**src/rtl/address_generator_if.sv**
```systemverilog
// Control/address bundle between the conv controller (master) and the
// address generator (slave).
//
// Handshake: there is no valid/ready pair. ldAdr, rstX, reMem and weMem are
// single-cycle strobes sampled at the rising clock edge; each asserted cycle
// is one operation. adr and doneAdr are always valid, are combinational from
// the generator's registers, and reflect a strobe only after the edge that
// consumed it.
interface address_generator_if #(
    parameter int ADDR_W = 16
);
    logic [1:0]        sel;
    logic              ldAdr;
    logic              rstX;
    logic              reMem;
    logic              weMem;
    logic [ADDR_W-1:0] adr;
    logic              doneAdr;

    modport master (
        output sel, ldAdr, rstX, reMem, weMem,
        input  adr, doneAdr
    );

    modport slave (
        input  sel, ldAdr, rstX, reMem, weMem,
        output adr, doneAdr
    );
endinterface

```
**src/rtl/address_generator.sv**
```systemverilog
// Shared memory address generator for the convolution datapath: walks IFM
// KxK windows in raster order (x), linear filter reads (y) and linear OFM
// writes (z), with a held address for the controller's write cycle.
module address_generator #(
    parameter int ADDR_W = 16,
    parameter int IMG_W  = 8,
    parameter int IMG_H  = 8,
    parameter int K      = 3,
    parameter int X_BASE = 0,
    parameter int Y_BASE = 64,
    parameter int Z_BASE = 128
) (
    input  logic                  clk,
    input  logic                  rst,
    address_generator_if.slave    bus
);
    localparam logic [ADDR_W-1:0] X_BASE_A = ADDR_W'(X_BASE);
    localparam logic [ADDR_W-1:0] Y_BASE_A = ADDR_W'(Y_BASE);
    localparam logic [ADDR_W-1:0] Z_BASE_A = ADDR_W'(Z_BASE);
    localparam logic [ADDR_W-1:0] PITCH    = ADDR_W'(IMG_W);
    localparam logic [ADDR_W-1:0] K_LAST   = ADDR_W'(K - 1);
    localparam logic [ADDR_W-1:0] WC_LAST  = ADDR_W'(IMG_W - K);
    localparam logic [ADDR_W-1:0] WR_LAST  = ADDR_W'(IMG_H - K);

    // Window origin, in-window counters, linear counters, held address, done.
    logic [ADDR_W-1:0] wr_q, wr_d;
    logic [ADDR_W-1:0] wc_q, wc_d;
    logic [ADDR_W-1:0] r_q, r_d;
    logic [ADDR_W-1:0] c_q, c_d;
    logic [ADDR_W-1:0] y_cnt_q, y_cnt_d;
    logic [ADDR_W-1:0] z_cnt_q, z_cnt_d;
    logic [ADDR_W-1:0] held_adr_q, held_adr_d;
    logic              done_q, done_d;

    logic [ADDR_W-1:0] adr_c;
    logic              x_read;
    logic              y_read;

    // Address mux: pure function of the registers and the current sel.
    always_comb begin
        adr_c = held_adr_q;
        unique case (bus.sel)
            2'b00:   adr_c = X_BASE_A + (wr_q + r_q) * PITCH + wc_q + c_q;
            2'b01:   adr_c = Y_BASE_A + y_cnt_q;
            2'b10:   adr_c = Z_BASE_A + z_cnt_q;
            default: adr_c = held_adr_q;
        endcase
    end

    assign bus.adr     = adr_c;
    assign bus.doneAdr = done_q;

    // Strobe qualification; a finished walk ignores further x reads.
    assign x_read = bus.reMem && (bus.sel == 2'b00) && !done_q;
    assign y_read = bus.reMem && (bus.sel == 2'b01);

    // Next-state logic, priority ldAdr > rstX > reMem; weMem is independent.
    always_comb begin
        wr_d       = wr_q;
        wc_d       = wc_q;
        r_d        = r_q;
        c_d        = c_q;
        y_cnt_d    = y_cnt_q;
        z_cnt_d    = z_cnt_q;
        held_adr_d = (bus.sel != 2'b11) ? adr_c : held_adr_q;
        done_d     = done_q;

        if (bus.ldAdr) begin
            wr_d       = '0;
            wc_d       = '0;
            r_d        = '0;
            c_d        = '0;
            y_cnt_d    = '0;
            z_cnt_d    = '0;
            held_adr_d = X_BASE_A;
            done_d     = 1'b0;
        end else begin
            if (bus.rstX) begin
                // Re-align to the window origin; the window itself stays put.
                r_d = '0;
                c_d = '0;
            end else if (x_read) begin
                if (c_q == K_LAST) begin
                    c_d = '0;
                    if (r_q == K_LAST) begin
                        // Last element of this window: move to the next one.
                        r_d = '0;
                        if (wc_q < WC_LAST) begin
                            wc_d = wc_q + 1'b1;
                        end else if (wr_q < WR_LAST) begin
                            wc_d = '0;
                            wr_d = wr_q + 1'b1;
                        end else begin
                            done_d = 1'b1;
                        end
                    end else begin
                        r_d = r_q + 1'b1;
                    end
                end else begin
                    c_d = c_q + 1'b1;
                end
            end

            if (y_read) begin
                y_cnt_d = y_cnt_q + 1'b1;
            end

            // The write uses the current address; the counter moves after.
            if (bus.weMem) begin
                z_cnt_d = z_cnt_q + 1'b1;
            end
        end
    end

    // State registers with asynchronous clear to the load state.
    always_ff @(posedge clk or posedge rst) begin
        if (rst) begin
            wr_q       <= '0;
            wc_q       <= '0;
            r_q        <= '0;
            c_q        <= '0;
            y_cnt_q    <= '0;
            z_cnt_q    <= '0;
            held_adr_q <= X_BASE_A;
            done_q     <= 1'b0;
        end else begin
            wr_q       <= wr_d;
            wc_q       <= wc_d;
            r_q        <= r_d;
            c_q        <= c_d;
            y_cnt_q    <= y_cnt_d;
            z_cnt_q    <= z_cnt_d;
            held_adr_q <= held_adr_d;
            done_q     <= done_d;
        end
    end
endmodule

```
**src/flat_wrapper.sv**
```systemverilog
// flat-port wrapper written by rule: the top's interface ports become plain ports
module address_generator_flat 
#(
    parameter int ADDR_W = 16,
    parameter int IMG_W  = 8,
    parameter int IMG_H  = 8,
    parameter int K      = 3,
    parameter int X_BASE = 0,
    parameter int Y_BASE = 64,
    parameter int Z_BASE = 128
)
  (clk, rst, bus_sel, bus_ldAdr, bus_rstX, bus_reMem, bus_weMem, bus_adr, bus_doneAdr);
  address_generator_if #(.ADDR_W(ADDR_W)) bus_i ();
  input  logic clk;
  input  logic rst;
  input wire logic [$bits(bus_i.sel)-1:0] bus_sel;
  input wire logic [$bits(bus_i.ldAdr)-1:0] bus_ldAdr;
  input wire logic [$bits(bus_i.rstX)-1:0] bus_rstX;
  input wire logic [$bits(bus_i.reMem)-1:0] bus_reMem;
  input wire logic [$bits(bus_i.weMem)-1:0] bus_weMem;
  output wire logic [$bits(bus_i.adr)-1:0] bus_adr;
  output wire logic [$bits(bus_i.doneAdr)-1:0] bus_doneAdr;
  assign bus_i.sel = bus_sel;
  assign bus_i.ldAdr = bus_ldAdr;
  assign bus_i.rstX = bus_rstX;
  assign bus_i.reMem = bus_reMem;
  assign bus_i.weMem = bus_weMem;
  assign bus_adr = bus_i.adr;
  assign bus_doneAdr = bus_i.doneAdr;
  address_generator #(.ADDR_W(ADDR_W), .IMG_W(IMG_W), .IMG_H(IMG_H), .K(K), .X_BASE(X_BASE), .Y_BASE(Y_BASE), .Z_BASE(Z_BASE)) u_core (.clk(clk), .rst(rst), .bus(bus_i));
endmodule
```
**config.mk**
```make
export PLATFORM = ihp-sg13g2
export DESIGN_NAME = address_generator_flat
export DESIGN_NICKNAME = d
export VERILOG_FILES = /design/src/rtl/address_generator_if.sv /design/src/rtl/address_generator.sv /design/src/flat_wrapper.sv
export SDC_FILE = /design/constraint.sdc
export NUM_CORES = 1
export LEC_CHECK = 0
export BUFFER_PORTS_ARGS = -buffer_cell sg13g2_buf_2
export CELL_PAD_IN_SITES_DETAIL_PLACEMENT = 0
export CELL_PAD_IN_SITES_GLOBAL_PLACEMENT = 1
export CORE_UTILIZATION = 44
export CTS_CLUSTER_SIZE = 5
export DETAILED_ROUTE_END_ITERATION = 6
export GPL_ROUTABILITY_DRIVEN = 0
export PLACE_DENSITY = 0.73
export SYNTH_ARGS = -nofsm -noshare
export SYNTH_HDL_FRONTEND = slang
export SYNTH_SLANG_ARGS = --single-unit
export TNS_END_PERCENT = 100
```
**constraint.sdc**
```tcl
create_clock -name clk -period 6.4 [get_ports clk]
set_input_delay 0.32 -clock clk [delete_from_list [all_inputs] [get_ports clk]]
set_output_delay 0.32 -clock clk [all_outputs]
set_load 0.03 [all_outputs]
```
Word-level counts from Yosys, hierarchy flattened
Cells that the tools add are included.
- register bits after elaboration: 113
- bits in latches: 0
- bits in writable memories: 0
- bits in read-only memories: 0
- input bits: 8
- output and inout port bits: 17
- memories kept: 0
- add/sub/neg operators: 11
- multipliers: 0
- div/mod/pow operators: 0
- magnitude comparators: 2
- equal/unequal tests: 8
- shift-type cells: 0
- muxes and demuxes: 37
- bitwise operators: 0
- reductions and logical operators: 19
- operators with widths (kind ; count):
    $mux W16 ; 29
    $add A16 B1 Y16 const B ; 6
    $pmux W16 S3 ; 1
    $add A16 B16 Y16 ; 2
    $eq A16 B2 Y1 const B ; 2
    $lt A16 B3 Y1 const B ; 2
    $add A7 B16 Y16 const A ; 1
    $add A8 B16 Y16 const A ; 1
    $reduce_bool A2 Y1 ; 7
    $add A13 B13 Y13 ; 1
    $reduce_and A6 Y1 ; 2
    $reduce_bool A3 Y1 ; 3
    $ne A2 B2 Y1 const B ; 4
    $mux W1 ; 7
    $reduce_and A5 Y1 ; 1
    $logic_and A1 B1 Y1 ; 3
    $eq A2 B1 Y1 const B ; 1
    $eq A2 B2 Y1 const B ; 1
    $logic_not A2 Y1 ; 1
    $reduce_and A2 Y1 ; 1
    $logic_not A1 Y1 ; 1

Logic depth before layout (Yosys ltp)
Gate-level depths: netlist of the first run.
- depth in word-level cells: 8
- gate-level depth with buffers: 17

Least setup slack after synthesis of the first run
No wires, ideal clock.
- path kind: register to output
- from: reg u_core.wr_q[1]
- to: out bus_adr[12]
- arrival time: 2.286 ns
- slack: 3.794 ns
- stages on the path, launching flop included: 18
- cell sequence: dfrbpq_1 buf_16 a22oi_1 o21ai_1 buf_4 o21ai_1 buf_2 a21o_2 buf_8 xnor2_1 mux2_1 a22oi_1 a21o_1 a21o_1 o21ai_1 a221oi_1 xnor2_1 a21oi_1
- cells in the longest elaborated chain, start to end: 4
- ends and longest elaborated chain (element ; RTL line ; source):
    from (decl) ; address_generator.sv:26 ; logic [ADDR_W-1:0] wr_q, wr_d;
    from (signal assigned) ; address_generator.sv:127 ; wr_q <= wr_d;
    $add A13 B13 Y13 ; address_generator.sv:43 ; 2'b00: adr_c = X_BASE_A + (wr_q + r_q) * PITCH + wc_q + c_q;
    $add A16 B16 Y16 (2 in series) ; address_generator.sv:43 ;
    $pmux W16 S3 ; address_generator.sv:42 ; unique case (bus.sel)
    to (decl) ; flat_wrapper.sv:21 ; output wire logic [$bits(bus_i.adr)-1:0] bus_adr;
Every way passes these cells.

Final worst setup path of the first run
Same ends and word-level chain as after synthesis.

==> results of run 1 <==
## cell type report
cell class	instances	area (um2)
clock buffers	17	749
flip-flops and latches	100	4900
repair buffers	84	653
multi-input cells	684	7290
inverters	41	223
fillers	1767	15400
clock inverters	12	65.3
## cells by family after synthesis
logic type / Yosys count / share of synthesized area (%)
DFF: 100 / 37.3
muxes: 15 / 3.60
buffers and inverters: 120 / 7.08
xor gates and xnor gates: 135 / 14.9
AOI/OAI and AO/OA: 145 / 11.2
and+or+nand+nor: 389 / 25.9
## critical path, delay by kind of cell (launching register included)
kind            cells  cell delay (ps)
buf+inv             3              420
mux                 1              220
xor+xnor            2              370
flops               1              210
compound gates     10             1530
## state kept, by name (all words and copies together) (netlist names)
register and count:
u_core.held_adr_q 16, u_core.wr_q 16, u_core.c_q 16, u_core.r_q 16
u_core.y_cnt_q 16, u_core.bus.doneAdr 1, u_core.wc_q 3, u_core.z_cnt_q 16
## metrics by stage
stage	cell area [um2]	total power (W)	worst slack (ps)	util, %
after floorplan	13100	0.000904	3790	-
after global placement	13100	0.000919	3430	44.6
after detailed placement	13100	0.000919	3360	44.6
after CTS	13900	0.00150	3020	47.4
after global routing	13900	0.00153	2710	47.4
final	13900	0.00149	3000	47.4
## final timing paths
path                                             start  slack, ps                             end
setup / recovery            u_core.wr_q[1]$_DFFE_PP0P_       3000                     bus_adr[12]
hold / removal                               bus_weMem        210   u_core.z_cnt_q[0]$_DFFE_PP0P_
setup reg to reg             u_core.c_q[7]$_DFFE_PP0P_       3640      u_core.r_q[15]$_DFFE_PP0P_
hold reg to reg            u_core.wr_q[14]$_DFFE_PP0P_        290     u_core.wr_q[14]$_DFFE_PP0P_
max in group asynchronous                          rst       5270       u_core.r_q[2]$_DFFE_PP0P_
min in group asynchronous                          rst        370  u_core.z_cnt_q[13]$_DFFE_PP0P_
## power by group through the flow
| stage | combinational [W] | clock, W | sequential, W |
|---|---|---|---|
| final | 0.0000567 | 0.000576 | 0.000853 |
| after global routing | 0.0000625 | 0.000613 | 0.000853 |
| after CTS | 0.0000575 | 0.000589 | 0.000853 |
| after detailed placement | 0.0000572 | 0 | 0.000862 |
| after global placement | 0.0000573 | 0 | 0.000862 |
| after floorplan | 0.0000406 | 0 | 0.000864 |
## routing by layer
metal / share of wire, % / wire [um] / GRT usage (%)
Metal5: 0 / 0 / 0.00821
Metal4: 2.5 / 637 / 0.113
Metal3: 44 / 11100 / 12.7
Metal2: 53 / 13300 / 20.0
## layout by cell type (no fill, tap or decap)
cell type and instances:
a21o_1 10, a21o_2 1, a21oi_1 44, a21oi_2 1, a221oi_1 15, a22oi_1 13, and2_1 27, and3_1 10
and3_2 2, and4_1 7, buf_1 60, buf_16 16, buf_2 24, buf_8 1, dfrbpq_1 100, inv_1 53
mux2_1 5, mux4_1 10, nand2_1 69, nand2b_1 10, nand3_1 32, nand3b_1 3, nand4_1 15, nor2_1 133
nor2_2 1, nor2b_1 14, nor3_1 19, nor3_2 3, nor4_1 19, o21ai_1 61, or2_1 14, or3_1 3
or4_1 8, xnor2_1 87, xor2_1 48
==> summary.md, run 1 <==
| Metric | Value |
|---|---|
| Share of the synthesized area in the top cell type | `~37%` |
| Path type of the worst setup path | `reg2out` |
| Synth area leaders | `dfrbpq_1 37%, xnor2_1 9.6%, nor2_1 7.4%` |
| Die footprint | `~43000 um2` |
| CTS sink count | `100` |
| Die H | `208 um` |
| Final std cells w/o fill | `about 940` |
| Post-CTS setup buffers | `0` |
| Antenna violations before repair | `0` |
| Worst setup EP type | `output pin` |
| Cell row count | `45` |
| P_leak | `1020 nW` |
| # IOs | `25` |
| Total core area | `29300 um2` |
| Taps Inserted | `0` |
| Slew Limit Fails | `0` |
| Seq pwr share | `57.4%` |
| Post-Syn Nets | `approximately 900` |
| CP Cell Sequence | `buf_1, a22oi_1, o21ai_1, buf_1, o21ai_1, a21o_2, xnor2_1, mux2_1, a22oi_1, a21o_1, a21o_1, o21ai_1, a221oi_1, xnor2_1, a21oi_1, buf_2` |
| DRT antenna net count | `0` |
| Setup Viol. Count Final | `0` |
| Mean post-synth cell area | `~15 um2` |
| Max VDD drop | `around 7.6 mV` |
| RSZ-0062 raised after global routing | `false` |
| WP data required | `6080 ps` |
| Inst Count DP | `909` |
| CTS clk-pin slew, worst paths | `30 ps` |
| N_diodes | `0` |
| CP max stage cell | `xnor2_1` |
| Vias in the first global route | `6165` |
| Total CTS buffers | `17` |
| Sequential cell area fraction in the yosys report | `37.3%` |
| Least-Margin Pin Slew | `between 500 and 600 ps` |
| Max Fclk | `294 MHz` |
| Dpl hpwl | `19700 um` |
| Main synth FF type | `dfrbpq_1` |
| Power Density | `107 nW/um2` |
| Worst hold path type | `in2reg` |
| Hold Buf Count CTS | `0` |
| First-pass GRT wire length | `39700 um` |
| Die X | `just over 200 um` |
| Synth Register Bits | `100` |
| CP Max Fanout | `8` |
| Psw | `0.000233 W` |
| Final hold vios | `0` |
| Setup_tns | `0 ps` |
| Area grow syn2layout | `5.81%` |
| Root Buffer | `buf_8` |
| Synth Warn # | `1` |
| Hold Crit Depth | `3` |
| Fin Clk Skew | `30.3 ps` |
| Max-cap violations | `0` |
| Largest net degree at the start of global routing | `17` |
| Initial Util | `44.8%` |
| Internal | `roughly 0.0013 W` |
| Via count | `6025` |
| Share of total power in combinational logic | `3.8%` |
| Fin Hold WS | `211 ps` |
| Post-Synthesis Cell Area | `13100 um2` |
| DRT Pass-1 Iters | `4` |
| Tcrit/Tclk final | `53.1%` |
| Vias per inst | `6.42` |
| Outcome | `finished, violations left` |
| Failing checks | `fanout limit` |
| H-tree depth | `4` |
| Total GRT Usage | `8.01%` |
| Slowest Stage Delay on Critical Path | `roughly 240 ps` |
| TritonCTS clock tree | `built` |
| Global route overflow | `0` |
| CP startpoint kind | `register` |
| Wire length per cell | `26.8 um` |
| Minimum clock period | `3400 ps` |
| Post-synthesis cell type count | `36` |
| Max-fanout violation count | `1` |
| Cells on worst reg2reg path | `14` |
| PostCTS Resize Cnt | `0` |
| Clk pwr share | `38.8%` |
| Clock Path Buffers | `2` |
| Switch share | `15.7%` |
| Synth area leader | `dfrbpq_1` |
| Port Buffers | `24` |
| Layout cell share with drive strength beyond 1 | `about 5.2%` |
| Clk Latency, worst-skew pair | `320 ps` |
| Mapped Cells | `approximately 900` |
| Crit path arrival time | `3080 ps` |
| Synth cell count leaders | `133 x nor2_1, 100 x dfrbpq_1, 87 x xnor2_1` |
| Initial DRC count | `352` |
| Slew Limit Headroom | `79.9%` |
| Top-count cell post-synth | `nor2_1` |
| Most used cell, CP | `o21ai_1` |
| WL final | `approximately 25000 um` |
| Post-layout nets | `936` |
| Residual DRC | `0` |
Power figures use the tool's default switching activity.
==> run 2: changes to the inputs <==
--- a/config.mk
+++ b/config.mk
@@ -5,6 +5,7 @@
 export SDC_FILE = /design/constraint.sdc
 export NUM_CORES = 1
 export LEC_CHECK = 0
+export ABC_AREA = 1
 export BUFFER_PORTS_ARGS = -buffer_cell sg13g2_buf_2
 export CELL_PAD_IN_SITES_DETAIL_PLACEMENT = 0
 export CELL_PAD_IN_SITES_GLOBAL_PLACEMENT = 1
@@ -12,7 +13,7 @@
 export CTS_CLUSTER_SIZE = 5
 export DETAILED_ROUTE_END_ITERATION = 6
 export GPL_ROUTABILITY_DRIVEN = 0
-export PLACE_DENSITY = 0.73
+export PLACE_DENSITY = 0.75
 export SYNTH_ARGS = -nofsm -noshare
 export SYNTH_HDL_FRONTEND = slang
 export SYNTH_SLANG_ARGS = --single-unit
==> constraint.sdc (replaced) <==
create_clock -name clk -period 3.5 [get_ports clk]
set_input_delay 0.175 -clock clk [delete_from_list [all_inputs] [get_ports clk]]
set_output_delay 0.175 -clock clk [all_outputs]
set_load 0.03 [all_outputs]
==> run 2 against run 1 <==
  * The flow still finishes with violations (fanout limit)
  * Clock-buffer cell count did not move
  * Total power rose by 92%
  * Global-route usage barely moved
  * Wire length fell by 12%
  * Non-clock buffer count fell by 24
  * Cell area fell by 11%
  * Setup slack got worse by 2400 ps
  * Flip-flop and latch count did not move
  * Combinational power rose to 3.4 times the previous value
  * Clock power rose by 84%
  * First-iteration DRC count fell by 9.7%
  * Critical path depth rose by 7
  * Largest cell class unchanged
==> summary.md, run 2 <==
| Metric | Value |
|---|---|
| Max-cap violations | `0` |
| Fin Clk Skew | `17.1 ps` |
| CP Capture Point | `bus_adr[15]` |
| Power Density | `231 nW/um2` |
| Outcome | `finished, violations left` |
| Sequential cell area fraction in the yosys report | `a little over two fifths` |
| Die H | `195 um` |
| CP Max Fanout | `6` |
| Mean post-synth cell area | `between 10 and 15 um2` |
| CP startpoint kind | `register` |
| Port Buffers | `24` |
| Clock Path Buffers | `2` |
| Post-layout nets | `around 940` |
| Initial Util | `between 40% and 50%` |
| Post-Synthesis Cell Area | `11300 um2` |
| WL final | `22200 um` |
| Synth area leaders | `dfrbpq_1 43%, nand2_1 11%, nor2_1 7.1%` |
| Antenna violations before repair | `0` |
| Worst hold path type | `in2reg` |
| Share of the synthesized area in the top cell type | `roughly 43%` |
| Initial DRC count | `318` |
| Tot Pwr | `about 0.0029 W` |
| Residual DRC | `0` |
| Slew Limit Headroom | `86.1%` |
| Minimum clock period | `2880 ps` |
| N_diodes | `0` |
| Least-Margin Pin Slew | `between 300 and 400 ps` |
| Reg2reg start | `u_core.r_q[0]$_DFFE_PP0P_` |
| Post-CTS setup buffers | `0` |
| Setup Viol. Count Final | `0` |
| Die X | `195 um` |
| Crit. Startpoint | `u_core.r_q[0]$_DFFE_PP0P_` |
| TritonCTS clock tree | `built` |
| Area grow syn2layout | `9.68%` |
| Commonest non-fill, non-tap cells in the layout | `169 x nand2_1, 149 x inv_1, 110 x nor2_1, 100 x dfrbpq_1, 56 x a21oi_1` |
| Taps Inserted | `0` |
| Top-count cell post-synth | `nand2_1` |
| Via count | `5887` |
| Max-fanout violation count | `1` |
| Total core area | `25400 um2` |
| Layout cell share with drive strength beyond 1 | `between 7 and 8%` |
| DRT antenna net count | `0` |
| Final worst setup slack | `624 ps` |
| # IOs | `25` |
| Reg2reg end | `u_core.held_adr_q[15]$_DFFE_PP0P_` |
| Die footprint | `between 30000 and 40000 um2` |
| CTS sink count | `100` |
| Global route overflow | `0` |
| Post-synthesis cell type count | `28` |
| Synth Warn # | `1` |
| Failing checks | `fanout limit` |
| Cells on worst reg2reg path | `22` |
| Synth area leader | `dfrbpq_1` |
| Slew Limit Fails | `0` |
| Post-Syn Nets | `882` |
| # fillers | `1554` |
| Vias per inst | `6.24` |
| Max Fclk | `348 MHz` |
| Hold Buf Count CTS | `0` |
| DP Worst Slack | `899 ps` |
| Max VDD drop | `5.97 mV` |
| Cell row count | `42` |
| Clk Latency, worst-skew pair | `310 ps` |
| DRT Pass-1 Iters | `4` |
| Mapped Cells | `874` |
| PostCTS Resize Cnt | `0` |
| H-tree depth | `4` |
| Largest net degree at the start of global routing | `17` |
| Commonest non-fill, non-tap cell in the layout | `nand2_1` |
| Reg-to-reg setup timing slack | `1080 ps` |
| Worst setup EP type | `output pin` |
| Total GRT Usage | `under 10%` |
| Crit path arrival time | `2700 ps` |
| Main synth FF type | `dfrbpq_1` |
| Dpl hpwl | `17800 um` |
| Setup_tns | `0 ps` |
| WP data required | `between 3000 and 4000 ps` |
| Final hold vios | `0` |
| Tcrit/Tclk final | `between 80 and 90%` |
| Synth cell count leaders | `169 x nand2_1, 137 x inv_1, 110 x nor2_1` |
| RSZ-0062 raised after global routing | `false` |
| Synth Register Bits | `100` |
| CTS clk-pin slew, worst paths | `~30 ps` |
| Root Buffer | `buf_8` |
| Wire length per cell | `23.5 um` |
| Vias in the first global route | `5788` |
| P_leak | `859 nW` |
| Path type of the worst setup path | `reg2out` |
| First-pass GRT wire length | `35800 um` |
| Total CTS buffers | `17` |
==> run 2: cell count changes in the layout (fill, tap and decap cells not counted), moves of 27 or more <==
cell     previous run  this run
inv_1              53       149
nor3_1             19        51
nand2_1            69       169
xor2_1             48         4
xnor2_1            87        14
o21ai_1            61        34
==> run 2: layout make-up <==
type	count	area [um2]	area share, %
Multi-Input combinational cell	616	5430	43.9
Sequential cell	100	4900	39.6
Inverter	138	753	6.08
Clock buffer	17	749	6.05
Timing Repair Buffer	60	479	3.87
Clock inverter	12	65.3	0.528
==> run 2: cells by family after synthesis <==
group | count (synthesis) | share of synthesized area (%)
XOR/XNOR | 18 | 2.31
flip-flops | 100 | 43.4
buffers and inverters | 158 | 8.46
AO/OA/AOI/OAI | 116 | 10.5
AND/OR/NAND/NOR | 482 | 35.4
==> run 2: worst min path at each step <==
| stage | startpoint | end | slack [ps] | cells after the start |
|---|---|---|---|---|
| after CTS | bus_ldAdr | u_core.held_adr_q[15]$_DFFE_PP0P_ | 50 | 2 |
| final | bus_ldAdr | u_core.held_adr_q[15]$_DFFE_PP0P_ | 70 | 2 |
| after global routing | bus_ldAdr | u_core.held_adr_q[15]$_DFFE_PP0P_ | 80 | 2 |
| after detailed placement | u_core.wr_q[13]$_DFFE_PP0P_ | u_core.wr_q[13]$_DFFE_PP0P_ | 270 | 1 |
| after floorplan | u_core.wr_q[15]$_DFFE_PP0P_ | u_core.wr_q[15]$_DFFE_PP0P_ | 260 | 1 |
| after global placement | u_core.wr_q[15]$_DFFE_PP0P_ | u_core.wr_q[15]$_DFFE_PP0P_ | 270 | 1 |
==> run 2: worst max-delay path: stages, from the launching register on <==
cell,delay (ps)
dfrbpq_1,240
nand2_2,120
o21ai_1,140
nand2_2,110
nand2_2,50
nand2_2,100
nand3_1,90
nand3_1,120
nand2_2,50
nand2b_2,70
nand2b_2,50
nand3b_1,160
nand2b_2,70
nand3_1,140
nand3_1,150
nand2_2,100
xnor2_1,150
nand2_2,80
nand2_2,40
nand2_2,50
nand2_2,30
nand3_1,110
nand2_1,60
buf_2,120
==> run 2: layer usage <==
layer / GRT usage (%) / vias to the layer above / part of all wire, % / routed length [um]
Metal4: 0.0811 / 0 / 4.4 / 984
Metal1: - / 3048 / - / -
Metal2: 21.2 / 2696 / 55 / 12100
Metal3: 11.8 / 143 / 41 / 9070
Metal5: 0 / - / 0 / 0
==> run 2: per-stage QoR <==
step	hold slack, ps	instance area (um2)	instances	utilization (%)
CTS	49.7	12400	943	48.8
finish	73.8	12400	943	48.8
global route	75.6	12400	943	48.8
floorplan	257	11300	874	-
detailed placement	270	11600	914	45.6
global placement	265	11600	914	45.6
==> run 2: report_power, final <==
| part | total [W] | internal (W) | switching [W] |
|---|---|---|---|
| Clock | 0.00106 | 0.000696 | 0.000359 |
| Combinational | 0.000190 | 0.0000591 | 0.000131 |
| Sequential | 0.00161 | 0.00159 | 0.0000218 |
| Total | 0.00285 | 0.00234 | 0.000512 |
==> run 3: changes to the inputs <==
--- a/config.mk
+++ b/config.mk
@@ -9,11 +9,11 @@
 export BUFFER_PORTS_ARGS = -buffer_cell sg13g2_buf_2
 export CELL_PAD_IN_SITES_DETAIL_PLACEMENT = 0
 export CELL_PAD_IN_SITES_GLOBAL_PLACEMENT = 1
-export CORE_UTILIZATION = 44
+export CORE_UTILIZATION = 43
 export CTS_CLUSTER_SIZE = 5
 export DETAILED_ROUTE_END_ITERATION = 6
 export GPL_ROUTABILITY_DRIVEN = 0
-export PLACE_DENSITY = 0.75
+export PLACE_DENSITY = 0.77
 export SYNTH_ARGS = -nofsm -noshare
 export SYNTH_HDL_FRONTEND = slang
 export SYNTH_SLANG_ARGS = --single-unit
==> constraint.sdc (replaced) <==
create_clock -name clk -period 2.55 [get_ports clk]
set_input_delay 0.1275 -clock clk [delete_from_list [all_inputs] [get_ports clk]]
set_output_delay 0.1275 -clock clk [all_outputs]
set_load 0.03 [all_outputs]
==> run 3 against run 2 <==
  * The flow still finishes with violations (fanout limit)
  * Non-clock buffer count grew 56
  * Utilization up 2.0 points
  * Total power grew 38%
  * Cell area rose by 5.1%
  * Sequential power is 37% higher
  * Clock-buffer cell count stayed put
  * Die area rose by 1.9%
  * Clock skew decreased by 14 ps
  * Critical path depth rose by 3
  * Largest power group unchanged
==> summary.md, run 3 (synthesis results as in run 2) <==
| Metric | Value |
|---|---|
| Outcome | `finished, violations left` |
| Failing checks | `fanout limit` |
| WP data required | `2420 ps` |
| Antenna violations before repair | `0` |
| Taps Inserted | `0` |
| CTS clk-pin slew, worst paths | `30 ps` |
| DRT antenna net count | `0` |
| Storage element area | `~5000 um2` |
| Residual DRC | `0` |
| Slew Limit Fails | `0` |
| Inst Count DP | `925` |
| Commonest non-fill, non-tap cells in the layout | `147 x inv_1, 146 x nand2_1, 104 x nor2_1, 95 x dfrbpq_1, 84 x buf_1` |
| Initial Util | `between 40 and 50%` |
| CP Max Fanout | `4` |
| Final std cells w/o fill | `999` |
| Max Fclk | `401 MHz` |
| Global route overflow | `0` |
| Largest net degree at the start of global routing | `17` |
| Commonest non-fill, non-tap cell in the layout | `inv_1` |
| # fillers | `roughly 1600` |
| Layout cell share with drive strength beyond 1 | `approximately an eighth` |
| RSZ-0062 raised after global routing | `true` |
| Die footprint | `between 30000 and 40000 um2` |
| Slew Limit Headroom | `83.2%` |
| Path type of the worst setup path | `reg2out` |
| Wire length per cell | `22.1 um` |
| Power Density | `302 nW/um2` |
| Area grow syn2layout | `15.3%` |
| Total GRT Usage | `between 7 and 8%` |
| P_leak | `840 nW` |
| # IOs | `25` |
| WL final | `22100 um` |
| Least-Margin Pin Slew | `about 420 ps` |
| Dpl hpwl | `~17000 um` |
| Vias per inst | `5.86` |
| Final worst setup slack | `56.1 ps` |
| Clock Path Buffers | `2` |
| Final hold vios | `0` |
| Vias in the first global route | `5780` |
| Minimum clock period | `2490 ps` |
| H-tree depth | `4` |
| Die H | `197 um` |
| CTS sink count | `100` |
| Root Buffer | `buf_8` |
| Hold Buf Count CTS | `0` |
| DRT Pass-1 Iters | `4` |
| Clk Latency, worst-skew pair | `about 300 ps` |
| Die X | `197 um` |
| Via count | `between 5000 and 6000` |
| Worst hold path type | `in2reg` |
| Cell row count | `42` |
| Max-cap violations | `0` |
| Crit path arrival time | `2370 ps` |
| First-pass GRT wire length | `35400 um` |
| Post-layout nets | `roughly 1000` |
| Max-fanout violation count | `1` |
| DP Worst Slack | `105 ps` |
| TritonCTS clock tree | `built` |
| Port Buffers | `24` |
| Setup Viol. Count Final | `0` |
| Worst setup EP type | `output pin` |
| N_diodes | `0` |
| Initial DRC count | `270` |
| CP startpoint kind | `register` |
| Total core area | `25600 um2` |
| Tcrit/Tclk final | `97.8%` |
| Max VDD drop | `6.91 mV` |
| Fin Clk Skew | `3.39 ps` |
| Total CTS buffers | `17` |
| Area taken by multi-input logic gates | `5570 um2` |
run 3: metrics by stage:
step                setup TNS (ps)  power (W)  hold slack, ps  cell area, um2  util [%]
CTS                              0    0.00394            48.9           12700      49.7
detailed placement               0    0.00249             268           11600      45.5
global placement                 0    0.00249             267           11600      45.5
global route                  -595    0.00406            57.3           13000      50.8
floorplan                        0    0.00242             257           11300         -
finish                           0    0.00393            68.1           13000      50.8
run 3: cell type report:
class | count | area share [%]
clock buffers | 17 | 5.76
clock inverters | 12 | 0.502
multi-input cells | 616 | 42.8
repair buffers | 116 | 7.41
flip-flops and latches | 100 | 37.7
inverters | 138 | 5.82
run 3: metal layers:
layer   track usage (%)  wire length (um)
Metal3             11.9              9250
Metal4                0               364
Metal2             20.3             12500
Metal5                0                 0
run 3: final timing paths:
| kind | depth (start not counted) | start | slack [ps] | to |
|---|---|---|---|---|
| setup reg to reg | 26 | u_core.r_q[0]$_DFFE_PP0P_ | 330 | u_core.held_adr_q[14]$_DFFE_PP0P_ |
| hold / removal | 3 | bus_weMem | 70 | u_core.z_cnt_q[11]$_DFFE_PP0P_ |
| max in group asynchronous | 5 | rst | 1590 | u_core.z_cnt_q[3]$_DFFE_PP0P_ |
| hold reg to reg | 1 | u_core.wr_q[13]$_DFFE_PP0P_ | 270 | u_core.wr_q[13]$_DFFE_PP0P_ |
| min in group asynchronous | 2 | rst | 220 | u_core.wr_q[9]$_DFFE_PP0P_ |
| setup / recovery | 26 | u_core.r_q[0]$_DFFE_PP0P_ | 60 | bus_adr[15] |
run 3: power breakdown:
part / internal [W] / switching [W]
logic: 0.0000949 / 0.000189
registers: 0.00218 / 0.0000290
clock network: 0.000954 / 0.000485
run 3: worst max-delay path: stages, from the launching register on:
cell and delay (ps):
dfrbpq_2 200, nand2_2 60, o21ai_1 120, nand2_2 80
buf_1 90, nand3_1 70, buf_1 90, nand3_1 100
nand2_2 60, nand2_2 60, nand2_2 50, nand2_2 50
nand2_2 50, nand2_2 50, nand3_1 50, nand3_1 130
a21oi_2 100, nand2_2 60, buf_1 80, a21oi_2 100
nand2_2 60, nand2_2 40, nand2_2 50, nand2_2 30
nand3_1 90, nand2_2 60, buf_8 90
run 3: timing repair:
| item | CTS | global route |
|---|---|---|
| pin swaps | 10 | 24 |
| resized for setup | 17 | 39 |
| setup buffers | 25 | 24 |
| endpoints found under the setup margin | 4 | 7 |
